## src/rtl/wb_write_arbiter.sv

```systemverilog
// Register-file write-port arbiter: pipeline writeback (A) has priority, and
// secondary writebacks (B) queue in a 4-entry FIFO that drains on A-idle cycles.
module wb_write_arbiter #(
  parameter int STARVE_LIMIT = 4
) (
  input  logic        Clk,
  input  logic        Reset,
  input  logic        ValidA,
  input  logic [4:0]  DstA,
  input  logic [31:0] DataA,
  input  logic        ReqB,
  input  logic [4:0]  DstB,
  input  logic [31:0] DataB,
  output logic        oReadyB,
  output logic        oStallA,
  output logic        oRegWrite,
  output logic [4:0]  oWriteReg,
  output logic [31:0] oWriteData,
  output logic        oSrcB,
  output logic [2:0]  oPendingB
);

  localparam logic [3:0] LP_LIMIT = 4'(STARVE_LIMIT);

  logic [3:0]        r_valid;
  logic [3:0][4:0]   r_dst;
  logic [3:0][31:0]  r_data;
  logic [1:0]        r_head;
  logic [1:0]        r_tail;
  logic [2:0]        r_count;
  logic [3:0]        r_starve;

  logic              r_reg_write;
  logic [4:0]        r_write_reg;
  logic [31:0]       r_write_data;
  logic              r_src_b;

  logic              w_a_issue;
  logic              w_empty;
  logic              w_full;
  logic              w_ready;
  logic              w_push;
  logic              w_pop;
  logic              w_head_live;
  logic [2:0]        w_count_nxt;
  logic [3:0]        w_starve_nxt;

  // Issue decisions for this cycle; register 0 is never a real write target.
  always_comb begin
    w_a_issue   = ValidA && (DstA != 5'd0);
    w_empty     = (r_count == 3'd0);
    w_full      = (r_count == 3'd4);
    w_ready     = !w_full && !Reset;
    w_push      = ReqB && w_ready && (DstB != 5'd0);
    w_pop       = !w_empty && !w_a_issue;
    w_head_live = r_valid[r_head];
  end

  // Next occupancy and starvation count.
  always_comb begin
    w_count_nxt  = r_count;
    w_starve_nxt = r_starve;
    case ({w_push, w_pop})
      2'b10:   w_count_nxt = r_count + 3'd1;
      2'b01:   w_count_nxt = r_count - 3'd1;
      default: w_count_nxt = r_count;
    endcase
    if (w_empty || w_pop) begin
      w_starve_nxt = 4'd0;
    end else if (w_a_issue && (r_starve != LP_LIMIT)) begin
      w_starve_nxt = r_starve + 4'd1;
    end else begin
      w_starve_nxt = r_starve;
    end
  end

  // FIFO storage; kills apply to older entries, then the same-cycle push lands live.
  always_ff @(posedge Clk) begin
    if (Reset) begin
      r_valid <= 4'b0000;
      r_dst   <= '0;
      r_data  <= '0;
      r_head  <= 2'd0;
      r_tail  <= 2'd0;
      r_count <= 3'd0;
    end else begin
      for (int i = 0; i < 4; i++) begin
        if (w_a_issue && (r_dst[i] == DstA)) begin
          r_valid[i] <= 1'b0;
        end
      end
      if (w_push) begin
        r_valid[r_tail] <= 1'b1;
        r_dst[r_tail]   <= DstB;
        r_data[r_tail]  <= DataB;
        r_tail          <= r_tail + 2'd1;
      end
      if (w_pop) begin
        r_head <= r_head + 2'd1;
      end
      r_count <= w_count_nxt;
    end
  end

  // Starvation counter that forces a one-cycle A stall.
  always_ff @(posedge Clk) begin
    if (Reset) begin
      r_starve <= 4'd0;
    end else begin
      r_starve <= w_starve_nxt;
    end
  end

  // Registered write port; a killed head entry consumes the cycle without writing.
  always_ff @(posedge Clk) begin
    if (Reset) begin
      r_reg_write  <= 1'b0;
      r_write_reg  <= 5'd0;
      r_write_data <= 32'd0;
      r_src_b      <= 1'b0;
    end else if (w_a_issue) begin
      r_reg_write  <= 1'b1;
      r_write_reg  <= DstA;
      r_write_data <= DataA;
      r_src_b      <= 1'b0;
    end else if (w_pop && w_head_live) begin
      r_reg_write  <= 1'b1;
      r_write_reg  <= r_dst[r_head];
      r_write_data <= r_data[r_head];
      r_src_b      <= 1'b1;
    end else begin
      r_reg_write  <= 1'b0;
      r_write_reg  <= 5'd0;
      r_write_data <= 32'd0;
      r_src_b      <= 1'b0;
    end
  end

  assign oReadyB    = w_ready;
  assign oStallA    = (r_starve == LP_LIMIT);
  assign oRegWrite  = r_reg_write;
  assign oWriteReg  = r_write_reg;
  assign oWriteData = r_write_data;
  assign oSrcB      = r_src_b;
  assign oPendingB  = r_count;

endmodule

```

## config.mk

```make
export PLATFORM = asap7
export DESIGN_NAME = wb_write_arbiter
export DESIGN_NICKNAME = d
export VERILOG_FILES = /design/src/rtl/wb_write_arbiter.sv
export SDC_FILE = /design/constraint.sdc
export NUM_CORES = 1
export LEC_CHECK = 0
export BUFFER_PORTS_ARGS = -buffer_cell BUFx2_ASAP7_75t_R
export CORE_UTILIZATION = 25
export CORNER = WC
export CTS_CLUSTER_SIZE = 14
export DETAILED_ROUTE_END_ITERATION = 8
export HOLD_SLACK_MARGIN = 3.0
export SETUP_SLACK_MARGIN = 10.0
export SLEW_MARGIN = 20
export SYNTH_ARGS = -nofsm -noshare
export SYNTH_HDL_FRONTEND = slang
export SYNTH_SLANG_ARGS = --single-unit
```

## constraint.sdc

```tcl
# times in ps, capacitances in fF
create_clock -name Clk -period 620 [get_ports Clk]
set_input_delay 31 -clock Clk [delete_from_list [all_inputs] [get_ports Clk]]
set_output_delay 31 -clock Clk [all_outputs]
set_load 3 [all_outputs]
```

==> impl_summary.log, run 1 <==
[metrics] most used cell along the critical path: BUFx2
[metrics] peak per-stage delay on the critical path: 135 ps
[metrics] internal power of the cells: 542 uW
[metrics] Longest Clk Path Bufs: 3
[metrics] largest fanout of any net on the critical path: 19
[metrics] cell with the largest stage delay on the worst path: OA211x2
[metrics] final weighted congestion in routability-driven placement: 0.525
[metrics] number of cells produced by synthesis: 1,184
[metrics] number of global-route vias before repair: 9,497
[metrics] synthesized cell area: 152 sq um
[metrics] hold-fix buffer count after cts: 187
[metrics] register share of total power: 45.8%
[metrics] M3 capacity usage during global routing: 11.0%
[metrics] post-CTS resize count: 0
[metrics] worst-margin pin slew: 236 ps
[metrics] Layout Nets: 1,332
[metrics] CP cell instances: AND3x1 -> AOI211x1 -> OA211x2 -> BUFx2 -> AO32x1 -> BUFx2
[metrics] share of total power in combinational logic: 15.7%
[metrics] busiest layer in global routing: M2
[metrics] power per cell area: 4430 nW/um^2
[metrics] WL per Instance: 2.27 um
[metrics] crit share post-route: 83.5%
[metrics] critical path data arrival time: 627 ps
[metrics] cts bufs inserted: 18
[metrics] total overflow reported by the global router: 0
[metrics] setup tns final: 0 ps
[metrics] proportion of synthesized flip-flops having asynchronous set or reset: 0%
[metrics] first-pass GRT wire length: 5020 um
[metrics] sum of internal, switching and leakage power: 725 uW
[metrics] Die Span X: 26.7 um
[metrics] WL final: 3280 um
[metrics] top cell types by occurrence after synthesis: DFFHQNx1 (202), NAND2x1 (190), OA211x2 (189), BUFx2 (127), BUFx3 (127)
[metrics] M2 layer usage reported by global route: 12.8%
[metrics] part of the Yosys area used for sequential elements: 38.7%
[metrics] syn nets: 1,262
[metrics] critical path endpoint category: flop
[metrics] largest vdd supply drop: 1640 uV
[metrics] clock power share: 38.5%
[metrics] via density per instance: 6.95
[metrics] synthesis-to-finish area growth: 7.80%
[metrics] share of the synthesized area in the top cell type: 38.7%
[metrics] Vert. Die Dim: 26.7 um
[metrics] number of I/O pins: 122
[metrics] Data required, critical path: 729 ps
[metrics] most numerous cell in the Yosys netlist: DFFHQNx1
[metrics] Final setup viols: 0
[metrics] fmax: 1.93 GHz
[metrics] status: complete, no violations
[metrics] Maximum Capacitance Violations: 0
[metrics] starting utilization of the core area: 25.1%
[metrics] cell types with the largest area share after synthesis: DFFHQNx1 (39%), OA211x2 (14%), NAND2x1 (11%)
[metrics] number of endpoints with negative hold slack in the final report: 0
[metrics] Reg clk slew, reported paths: 19 ps
[metrics] Final Critical Period: 518 ps
[metrics] diode insertion count for antenna repair: 0
[metrics] routed via count: 10,000
[metrics] Die ar.: 711 sq um
[metrics] Mean Syn Cell Area: 0.128 sq um
[metrics] M4 demand-to-capacity share in global routing: 1.38%
[metrics] crit start category: flop
[metrics] CTS root buf: BUFx8
[metrics] worst-skew pair later-pin latency: 123 ps
[metrics] number of core rows: 91
[metrics] max_slew headroom: 26.3%
[metrics] Placeable Area: 605 sq um
[metrics] count of antenna-violating nets left after detailed routing: 0
[metrics] Sw Pwr: 181 uW
[metrics] setup repair after global routing missed its margin: no
[metrics] global router's overall resource usage: 5.50%
[metrics] Critical Setup Path Class: flop to flop
[metrics] CTS H-tree depth: 1
[metrics] pin count of the biggest net entering global routing: 122
[metrics] classification of the worst-slack hold path: primary input to flop
[metrics] CTS tree: built
[metrics] Synth area leader: DFFHQNx1
[metrics] number of warnings reported in the yosys synthesis log: 1
[metrics] switch share: 24.9%
[metrics] share of post-route cells with drive strength above 1: 50.2%
[metrics] DR DRC count: 0
[metrics] clock tree sinks: 202
[metrics] final worst clock skew: 12.2 ps
[metrics] distinct cell type count after synthesis: 30
[metrics] combined area of the multi-input logic cells: 64.2 sq um
[metrics] predominant post-synthesis flop cell: DFFHQNx1
[metrics] initial detailed-routing violation count: 206
[metrics] length of the first detailed-routing pass in iterations: 4
[metrics] number of max-slew violations in the final report: 0
[metrics] filler cell count: 2,673
[metrics] final HPWL from detailed placement: 2060 um
[metrics] count of input and output buffers: 121
[metrics] combined flip-flop and latch cell area: 58.9 sq um
[metrics] post-CTS setup buffers: 0
[metrics] Seq cells post-synth: 202
[metrics] static leakage: 2240 nW
-- layout by cell type, fill, tap and decap left out, types with 5 or more instances in the layout --
master    count
AND2x2        8
INVx1        86
AO21x1       43
NAND2x1     190
AND3x1        6
AOI21x1       5
AND5x1        6
BUFx16f      18
OR2x2        40
AO32x1       38
OA211x2     189
DFFHQNx1    200
XOR2x2       21
BUFx2       324
OAI21x1      40
-- layer usage --
layer | share of wire [%] | vias up | routed length, um
M1 | - | 3967 | -
M2 | 41 | 5518 | 1360
M3 | 48 | 430 | 1560
M4 | 6.9 | 115 | 227
M5 | 4.2 | 0 | 137
M6 | 0 | 0 | 0
M7 | 0 | - | 0
-- through the flow --
step / hold WS [ps] / util, % / cell area (sq um) / setup WS, ps / cells
6_report: 2.95 / 27.1 / 164 / 102 / 1444
2_1_floorplan: 65.3 / - / 152 / 162 / 1184
4_1_cts: 3.54 / 27.0 / 163 / 108 / 1442
5_1_grt: 3.65 / 27.1 / 164 / 87.6 / 1444
3_5_place_dp: 73.0 / 23.7 / 143 / 116 / 1227
3_3_place_gp: 72.6 / 23.7 / 143 / 124 / 1227
-- registers in the layout, summed over array words and instances, names as in the netlist --
register	count
r_starve	4
oPendingB	3
r_data	128
oSrcB	1
oRegWrite	1
r_dst	20
r_valid	4
oWriteData	32
r_head	2
oWriteReg	5
r_tail	2
-- worst max-delay path, delay by kind of cell, from the launching register on --
kind,cells,cell delay [ps]
AOI/OAI and AO/OA,3,228
DFF,1,105
buffers and inverters,2,105
and+or+nand+nor,1,62
-- power groups by stage --
| stage | clock [mW] | sequential [mW] | combinational (mW) |
|---|---|---|---|
| floorplan | 0 | 0.339 | 0.0922 |
| global placement | 0 | 0.341 | 0.0958 |
| detailed placement | 0 | 0.341 | 0.0964 |
| CTS | 0.284 | 0.332 | 0.112 |
| global route | 0.293 | 0.333 | 0.120 |
| finish | 0.279 | 0.332 | 0.114 |
-- cell type report --
class                   instances  share of cell area [%]
multi-input cells             613                    39.2
clock buffers                  27                    3.83
inverters                      90                    2.46
well taps                     182                    3.24
clock inverters                 1                  0.0623
repair buffers                329                    15.2
flip-flops and latches        202                    36.0
-- cells by family (layout without fill, tap and decap cells) --
family	after synthesis	after routing	share of synthesized area, %
buffers and inverters	369	447	19.0
DFF	202	202	38.7
xor gates and xnor gates	25	25	2.64
and+or+nand+nor	266	266	15.6
AOI/OAI and AO/OA	322	322	24.0
-- path summary, 6_finish.rpt --
check | start | endpoint | slack, ps | cells past startpoint
max | oPendingB[2]$_SDFFE_PP0P_ | oWriteData[1]$_SDFF_PP0_ | 102 | 6
max reg2reg | oPendingB[2]$_SDFFE_PP0P_ | oWriteData[1]$_SDFF_PP0_ | 102 | 6
min | Reset | r_valid[2]$_SDFF_PP0_ | 3 | 4
min reg2reg | r_valid[3]$_SDFF_PP0_ | r_valid[3]$_SDFF_PP0_ | 101 | 2
Note: power is estimated with default switching activity, not from simulation.
==> run 2, diff against run 1 <==
- clock period: 620 -> 460 ps (I/O delays scaled with it)
==> run 2 against run 1 <==
Against the previous run: setup slack got worse by 86 ps; utilization increased by 0.33 points; design area increased by 1.2%; hold slack improved by 5.4 ps; combinational power increased by 37%; critical path type unchanged; clock power increased by 33%; total power increased by 34%; maximum frequency increased by 17%.
==> impl_summary.log, run 2 (synthesized netlist as in run 1, its figures left out) <==
[metrics] number of endpoints with negative hold slack in the final report: 0 (unchanged)
[metrics] critical path data arrival time: 538 ps (-89 ps)
[metrics] Reg with most FFs: r_data
[metrics] worst-skew pair later-pin latency: 121 ps (-2 ps)
[metrics] Final setup viols: 0 (unchanged)
[metrics] Layout Nets: 1,347 (+1.1%)
[metrics] CTS tree: built
[metrics] flip-flop count of the largest register after layout: 128 (unchanged)
[metrics] Longest Clk Path Bufs: 3 (unchanged)
[metrics] final worst clock skew: 9.83 ps (-2.39 ps)
[metrics] commonest cells after routing, fill and taps aside: BUFx2 (329), DFFHQNx1 (200), OA211x2 (189)
[metrics] number of core rows: 91 (unchanged)
[metrics] worst-margin pin slew: 195 ps (-40.4 ps)
[metrics] CTS root buf: BUFx8
[metrics] global router's overall resource usage: 5.49% (-0.016 points)
[metrics] power per cell area: 5870 nW/um^2 (+33%)
[metrics] Sw Pwr: 241 uW (+33%)
[metrics] number of max-slew violations in the final report: 0 (unchanged)
[metrics] length of the first detailed-routing pass in iterations: 4 (unchanged)
[metrics] CP cell instances: AND2x4 -> AO211x2 -> OR4x2 -> BUFx5 -> NAND2x1 -> OA211x2
[metrics] cell with the largest stage delay on the worst path: DFFHQNx1
[metrics] Data required, critical path: 554 ps (-175 ps)
[metrics] clock power share: 38.1% (-0.4 points)
[metrics] final HPWL from detailed placement: 2140 um (+3.8%)
[metrics] setup tns final: 0 ps (unchanged)
[metrics] Placeable Area: 605 sq um (unchanged)
[metrics] WL per Instance: 2.25 um (-0.96%)
[metrics] leading cell type in the layout, fill and taps excluded: BUFx2
[metrics] crit start category: flop
[metrics] fmax: 2.25 GHz (+17%)
[metrics] Critical Setup Path Class: flop to flop
[metrics] DR DRC count: 0 (unchanged)
[metrics] final weighted congestion in routability-driven placement: 0.523 (-0.31%)
[metrics] initial detailed-routing violation count: 216 (+4.9%)
[metrics] Maximum Capacitance Violations: 0 (unchanged)
[metrics] cts bufs inserted: 18 (unchanged)
[metrics] share of post-route cells with drive strength above 1: 52.0% (+1.7 points)
[metrics] Vert. Die Dim: 26.7 um (unchanged)
[metrics] status: complete, no violations
[metrics] critical path endpoint category: flop
[metrics] Post-Place Setup Slack: 22.3 ps (-94.0 ps)
[metrics] Final Critical Period: 444 ps (-73.8 ps)
[metrics] switch share: 24.7% (-0.24 points)
[metrics] diode insertion count for antenna repair: 0 (unchanged)
[metrics] classification of the worst-slack hold path: primary input to flop
[metrics] synthesis-to-finish area growth: 9.13%
[metrics] static leakage: 2290 nW (+2.1%)
[metrics] starting utilization of the core area: 25.1% (unchanged)
[metrics] via density per instance: 6.91 (-0.49%)
[metrics] crit path buf inv count: 1 (-1)
[metrics] largest vdd supply drop: 2300 uV (+40%)
[metrics] share of total power in combinational logic: 16.0% (+0.3 points)
[metrics] setup slack after layout: 15.9 ps (-86.2 ps)
[metrics] Reg clk slew, reported paths: 19 ps (about the same)
[metrics] crit share post-route: 96.5% (+13 points)
[metrics] max_slew headroom: 38.9% (+13 points)
[metrics] first-pass GRT wire length: 4990 um (-0.66%)
[metrics] setup repair after global routing missed its margin: yes
[metrics] routed via count: 10,100 (+0.48%)
[metrics] delay-heaviest family, CP: simple AND/OR/NAND/NOR gates
[metrics] number of global-route vias before repair: 9,366 (-1.4%)
[metrics] pin count of the biggest net entering global routing: 78 (-36%)
[metrics] largest fanout of any net on the critical path: 26 (+7)
[metrics] peak per-stage delay on the critical path: 85 ps (-50 ps)
[metrics] Die Span X: 26.7 um (unchanged)
[metrics] Die ar.: 711 sq um (unchanged)
[metrics] count of input and output buffers: 121 (unchanged)
[metrics] total overflow reported by the global router: 0 (unchanged)
[metrics] WL final: 3280 um (unchanged)
[metrics] post-layout util: 27.4% (+0.33 points)
[metrics] register share of total power: 46.0% (+0.2 points)
[metrics] CTS H-tree depth: 1 (unchanged)
[metrics] clock tree sinks: 202 (unchanged)
[metrics] number of I/O pins: 122 (unchanged)
[metrics] count of antenna-violating nets left after detailed routing: 0 (unchanged)
[metrics] internal power of the cells: 731 uW (+35%)
[run 2: path summary, 6_finish.rpt]
check                                   end  slack [ps]                       from  cells past startpoint
setup / recovery    r_data[60]$_SDFFE_PP0P_          16  oPendingB[1]$_SDFFE_PP0P_                      6
setup reg to reg    r_data[60]$_SDFFE_PP0P_          16  oPendingB[1]$_SDFFE_PP0P_                      6
hold / removal    oPendingB[1]$_SDFFE_PP0P_           8                       ReqB                      5
hold reg to reg       r_valid[1]$_SDFF_PP0_         100      r_valid[1]$_SDFF_PP0_                      2
[run 2: layer usage]
metal | vias to the layer above | share of wire, % | routed length [um] | track usage, %
M7 | - | 0 | 0 | 0
M5 | 0 | 3.3 | 108 | 1.32
M3 | 437 | 47 | 1550 | 10.9
M2 | 5551 | 41 | 1360 | 12.9
M4 | 94 | 8.2 | 268 | 1.65
M6 | 0 | 0 | 0 | 0
M1 | 3996 | - | - | -
[run 2: what timing repair did]
action | in CTS | in global routing
hold buffers | 188 | 0
gates resized for setup | 0 | 6
endpoints found under the setup margin | 0 | 28
hold endpoints to repair | 191 | 0
setup buffers | 0 | 2
[run 2: per-stage QoR]
| step | total power [mW] | hold WS [ps] | instance area (sq um) | instances |
|---|---|---|---|---|
| floorplan | 0.583 | 57.3 | 153 | 1184 |
| global placement | 0.593 | 64.9 | 146 | 1241 |
| detailed placement | 0.594 | 65.0 | 146 | 1241 |
| CTS | 0.982 | 3.36 | 166 | 1456 |
| global route | 1.00 | 5.64 | 166 | 1458 |
| finish | 0.974 | 8.32 | 166 | 1458 |
[run 2: area by class of cell]
class | instances | area (sq um)
multi-input cells | 613 | 65.1
fillers | 2664 | 439
well taps | 182 | 5.31
repair buffers | 344 | 26.2
clock buffers | 26 | 6.25
flip-flops and latches | 202 | 58.9
inverters | 90 | 4.04
clock inverters | 1 | 0.0729
[run 2: power groups by stage]
| stage | registers, mW | clock network [mW] | logic [mW] |
|---|---|---|---|
| floorplan | 0.458 | 0 | 0.125 |
| global placement | 0.459 | 0 | 0.134 |
| detailed placement | 0.459 | 0 | 0.135 |
| CTS | 0.448 | 0.377 | 0.156 |
| global route | 0.448 | 0.390 | 0.165 |
| finish | 0.448 | 0.371 | 0.156 |
[run 2: worst register-to-register path: stages, from the launching register on]
cell	delay (ps)
DFFHQNx1	85
AND2x4	43
AO211x2	53
OR4x2	76
BUFx5	60
NAND2x1	57
OA211x2	44
==> run 3, diff against run 2 <==
- RECOVER_POWER: not set -> 25
==> run 3 against run 2 <==
Against the previous run: utilization about the same; highest routed layer unchanged; largest cell class unchanged; combinational power about the same; clock skew unchanged; global-route usage unchanged; hold slack gained 0.39 ps; total power about the same; non-clock buffer count stayed put; largest power group unchanged; first-iteration DRC count unchanged; sequential power barely moved; die area unchanged; setup slack improved by 1.1 ps.
==> impl_summary.log, run 3 (synthesized netlist as in run 1, its figures left out) <==
[metrics] filler cell count: 2,665 (+0.038%)
[metrics] number of max-slew violations in the final report: 0 (unchanged)
[metrics] number of endpoints with negative hold slack in the final report: 0 (unchanged)
[metrics] global router's overall resource usage: 5.49% (unchanged)
[metrics] flip-flop count of the largest register after layout: 128 (unchanged)
[metrics] via density per instance: 6.91 (unchanged)
[metrics] final weighted congestion in routability-driven placement: 0.523 (unchanged)
[metrics] crit share post-route: 96.3% (-0.23 points)
[metrics] synthesis-to-finish area growth: 9.11% (about the same)
[metrics] critical path launch point: oPendingB[1]$_SDFFE_PP0P_
[metrics] Maximum Capacitance Violations: 0 (unchanged)
[metrics] commonest cells after routing, fill and taps aside: BUFx2 (330), DFFHQNx1 (200), OA211x2 (189)
[metrics] worst-skew pair later-pin latency: 121 ps (about the same)
[metrics] Die ar.: 711 sq um (unchanged)
[metrics] Post-Place Setup Slack: 22.3 ps (unchanged)
[metrics] largest fanout of any net on the critical path: 26 (unchanged)
[metrics] cts bufs inserted: 18 (unchanged)
[metrics] CP cell instances: AND2x4 -> AO211x2 -> OR4x2 -> BUFx5 -> NAND2x1 -> OA211x2
[metrics] crit start category: flop
[metrics] count of antenna-violating nets left after detailed routing: 0 (unchanged)
[metrics] start point of the worst hold path: ReqB
[metrics] Longest Clk Path Bufs: 3 (unchanged)
[metrics] peak per-stage delay on the critical path: 84 ps (about the same)
[metrics] CTS root buf: BUFx8
[metrics] r2r startpoint: oPendingB[1]$_SDFFE_PP0P_
[metrics] Final Critical Period: 443 ps (-1.06 ps)
[metrics] DR DRC count: 0 (unchanged)
[metrics] status: complete, no violations
[metrics] number of instances on the worst hold path: 5 (unchanged)
[metrics] Layout Nets: 1,347 (unchanged)
[metrics] WL per Instance: 2.25 um (unchanged)
[metrics] M3 capacity usage during global routing: 10.9% (unchanged)
[metrics] leading cell type in the layout, fill and taps excluded: BUFx2
[metrics] WL final: 3280 um (unchanged)
[metrics] busiest layer in global routing: M2
[metrics] classification of the worst-slack hold path: primary input to flop
[metrics] number of core rows: 91 (unchanged)
[metrics] critical path data arrival time: 537 ps (about the same)
[metrics] power per cell area: 5870 nW/um^2 (about the same)
[metrics] largest vdd supply drop: 2300 uV (about the same)
[metrics] clock tree sinks: 202 (unchanged)
[metrics] diode insertion count for antenna repair: 0 (unchanged)
[metrics] first-pass GRT wire length: 4990 um (unchanged)
[metrics] routed via count: 10,100 (unchanged)
[metrics] register-to-register setup slack: 17 ps (about the same)
[metrics] Placeable Area: 605 sq um (unchanged)
[metrics] fmax: 2.26 GHz (+0.24%)
[metrics] worst-margin pin slew: 195 ps (unchanged)
[metrics] count of input and output buffers: 121 (unchanged)
[metrics] M4 demand-to-capacity share in global routing: 1.65% (unchanged)
[metrics] cell with the largest stage delay on the worst path: DFFHQNx1
[metrics] CTS tree: built
[metrics] max_slew headroom: 38.9% (unchanged)
[metrics] share of post-route cells with drive strength above 1: 51.9% (-0.078 points)
[metrics] setup repair after global routing missed its margin: yes
[metrics] M2 layer usage reported by global route: 12.9% (unchanged)
[metrics] number of global-route vias before repair: 9,366 (unchanged)
[metrics] depth of the worst register-to-register path: 6 (unchanged)
[metrics] Reg with most FFs: r_data
[metrics] Reg clk slew, reported paths: 19 ps (about the same)
[metrics] Critical Setup Path Class: flop to flop
[metrics] pin count of the biggest net entering global routing: 78 (unchanged)
[metrics] static leakage: 2280 nW (about the same)
[metrics] Die Span X: 26.7 um (unchanged)
[metrics] CTS H-tree depth: 1 (unchanged)
[metrics] number of I/O pins: 122 (unchanged)
[metrics] total overflow reported by the global router: 0 (unchanged)
[metrics] setup slack after layout: 16.9 ps (+1.06 ps)
[metrics] final worst clock skew: 9.83 ps (unchanged)
[metrics] final HPWL from detailed placement: 2140 um (unchanged)
[metrics] length of the first detailed-routing pass in iterations: 4 (unchanged)
[metrics] Final setup viols: 0 (unchanged)
[metrics] critical path endpoint category: flop
[metrics] starting utilization of the core area: 25.1% (unchanged)
[metrics] initial detailed-routing violation count: 216 (unchanged)
[metrics] Data required, critical path: 554 ps (about the same)
[metrics] setup tns final: 0 ps (unchanged)
[metrics] Vert. Die Dim: 26.7 um (unchanged)
-- run 3: cell count changes in the layout (fill, tap and decap cells not counted) --
cell / before / now
BUFx2: 329 / 330
BUFx3: 4 / 3
INVx1: 86 / 87
INVx2: 2 / 1
-- run 3: per-layer routing --
metal / share of wire, % / wire, um
M2: 41 / 1360
M3: 47 / 1550
M4: 8.2 / 268
M5: 3.3 / 108
M6: 0 / 0
M7: 0 / 0
-- run 3: final cells by class --
cell class              count  area [sq um]  area share, %
multi-input cells         613          65.1           39.3
well taps                 182          5.31           3.20
clock inverters             1        0.0729         0.0439
clock buffers              26          6.25           3.77
inverters                  90          4.02           2.43
repair buffers            344          26.2           15.8
flip-flops and latches    202          58.9           35.5
-- run 3: stage by stage --
step	instance area [sq um]	std cells	util, %	hold slack [ps]	total power, mW
after floorplan	153	1184	-	57.3	0.583
after global placement	146	1241	24.1	64.9	0.593
after detailed placement	146	1241	24.1	65.0	0.594
after CTS	166	1456	27.4	3.36	0.982
after global routing	166	1458	27.4	5.70	1.00
final	166	1458	27.4	8.71	0.974
-- run 3: worst paths after layout --
kind / endpoint
max: r_data[60]$_SDFFE_PP0P_
max reg2reg: r_data[60]$_SDFFE_PP0P_
min reg2reg: r_valid[1]$_SDFF_PP0_
min: oPendingB[1]$_SDFFE_PP0P_
-- run 3: worst max-delay path, delay by kind of cell, from the launching register on --
family	cells	cell delay, ps
DFF	1	84
and+or+nand+nor	3	150
AOI/OAI and AO/OA	2	96
buffers and inverters	1	60
-- run 3: power by group --
group / switching, mW / total (mW) / leakage [nW] / internal [mW]
logic: 0.0750 / 0.155 / 1620 / 0.0788
clock network: 0.153 / 0.371 / 133 / 0.218
registers: 0.0124 / 0.448 / 527 / 0.435
total: 0.241 / 0.974 / 2280 / 0.731
-- run 3: repair_timing --
action	4_1_cts	5_1_grt
hold buffers	188	0
setup buffers	0	2
endpoints found under the hold margin	191	0
endpoints found under the setup margin	0	28
resized for setup	0	6
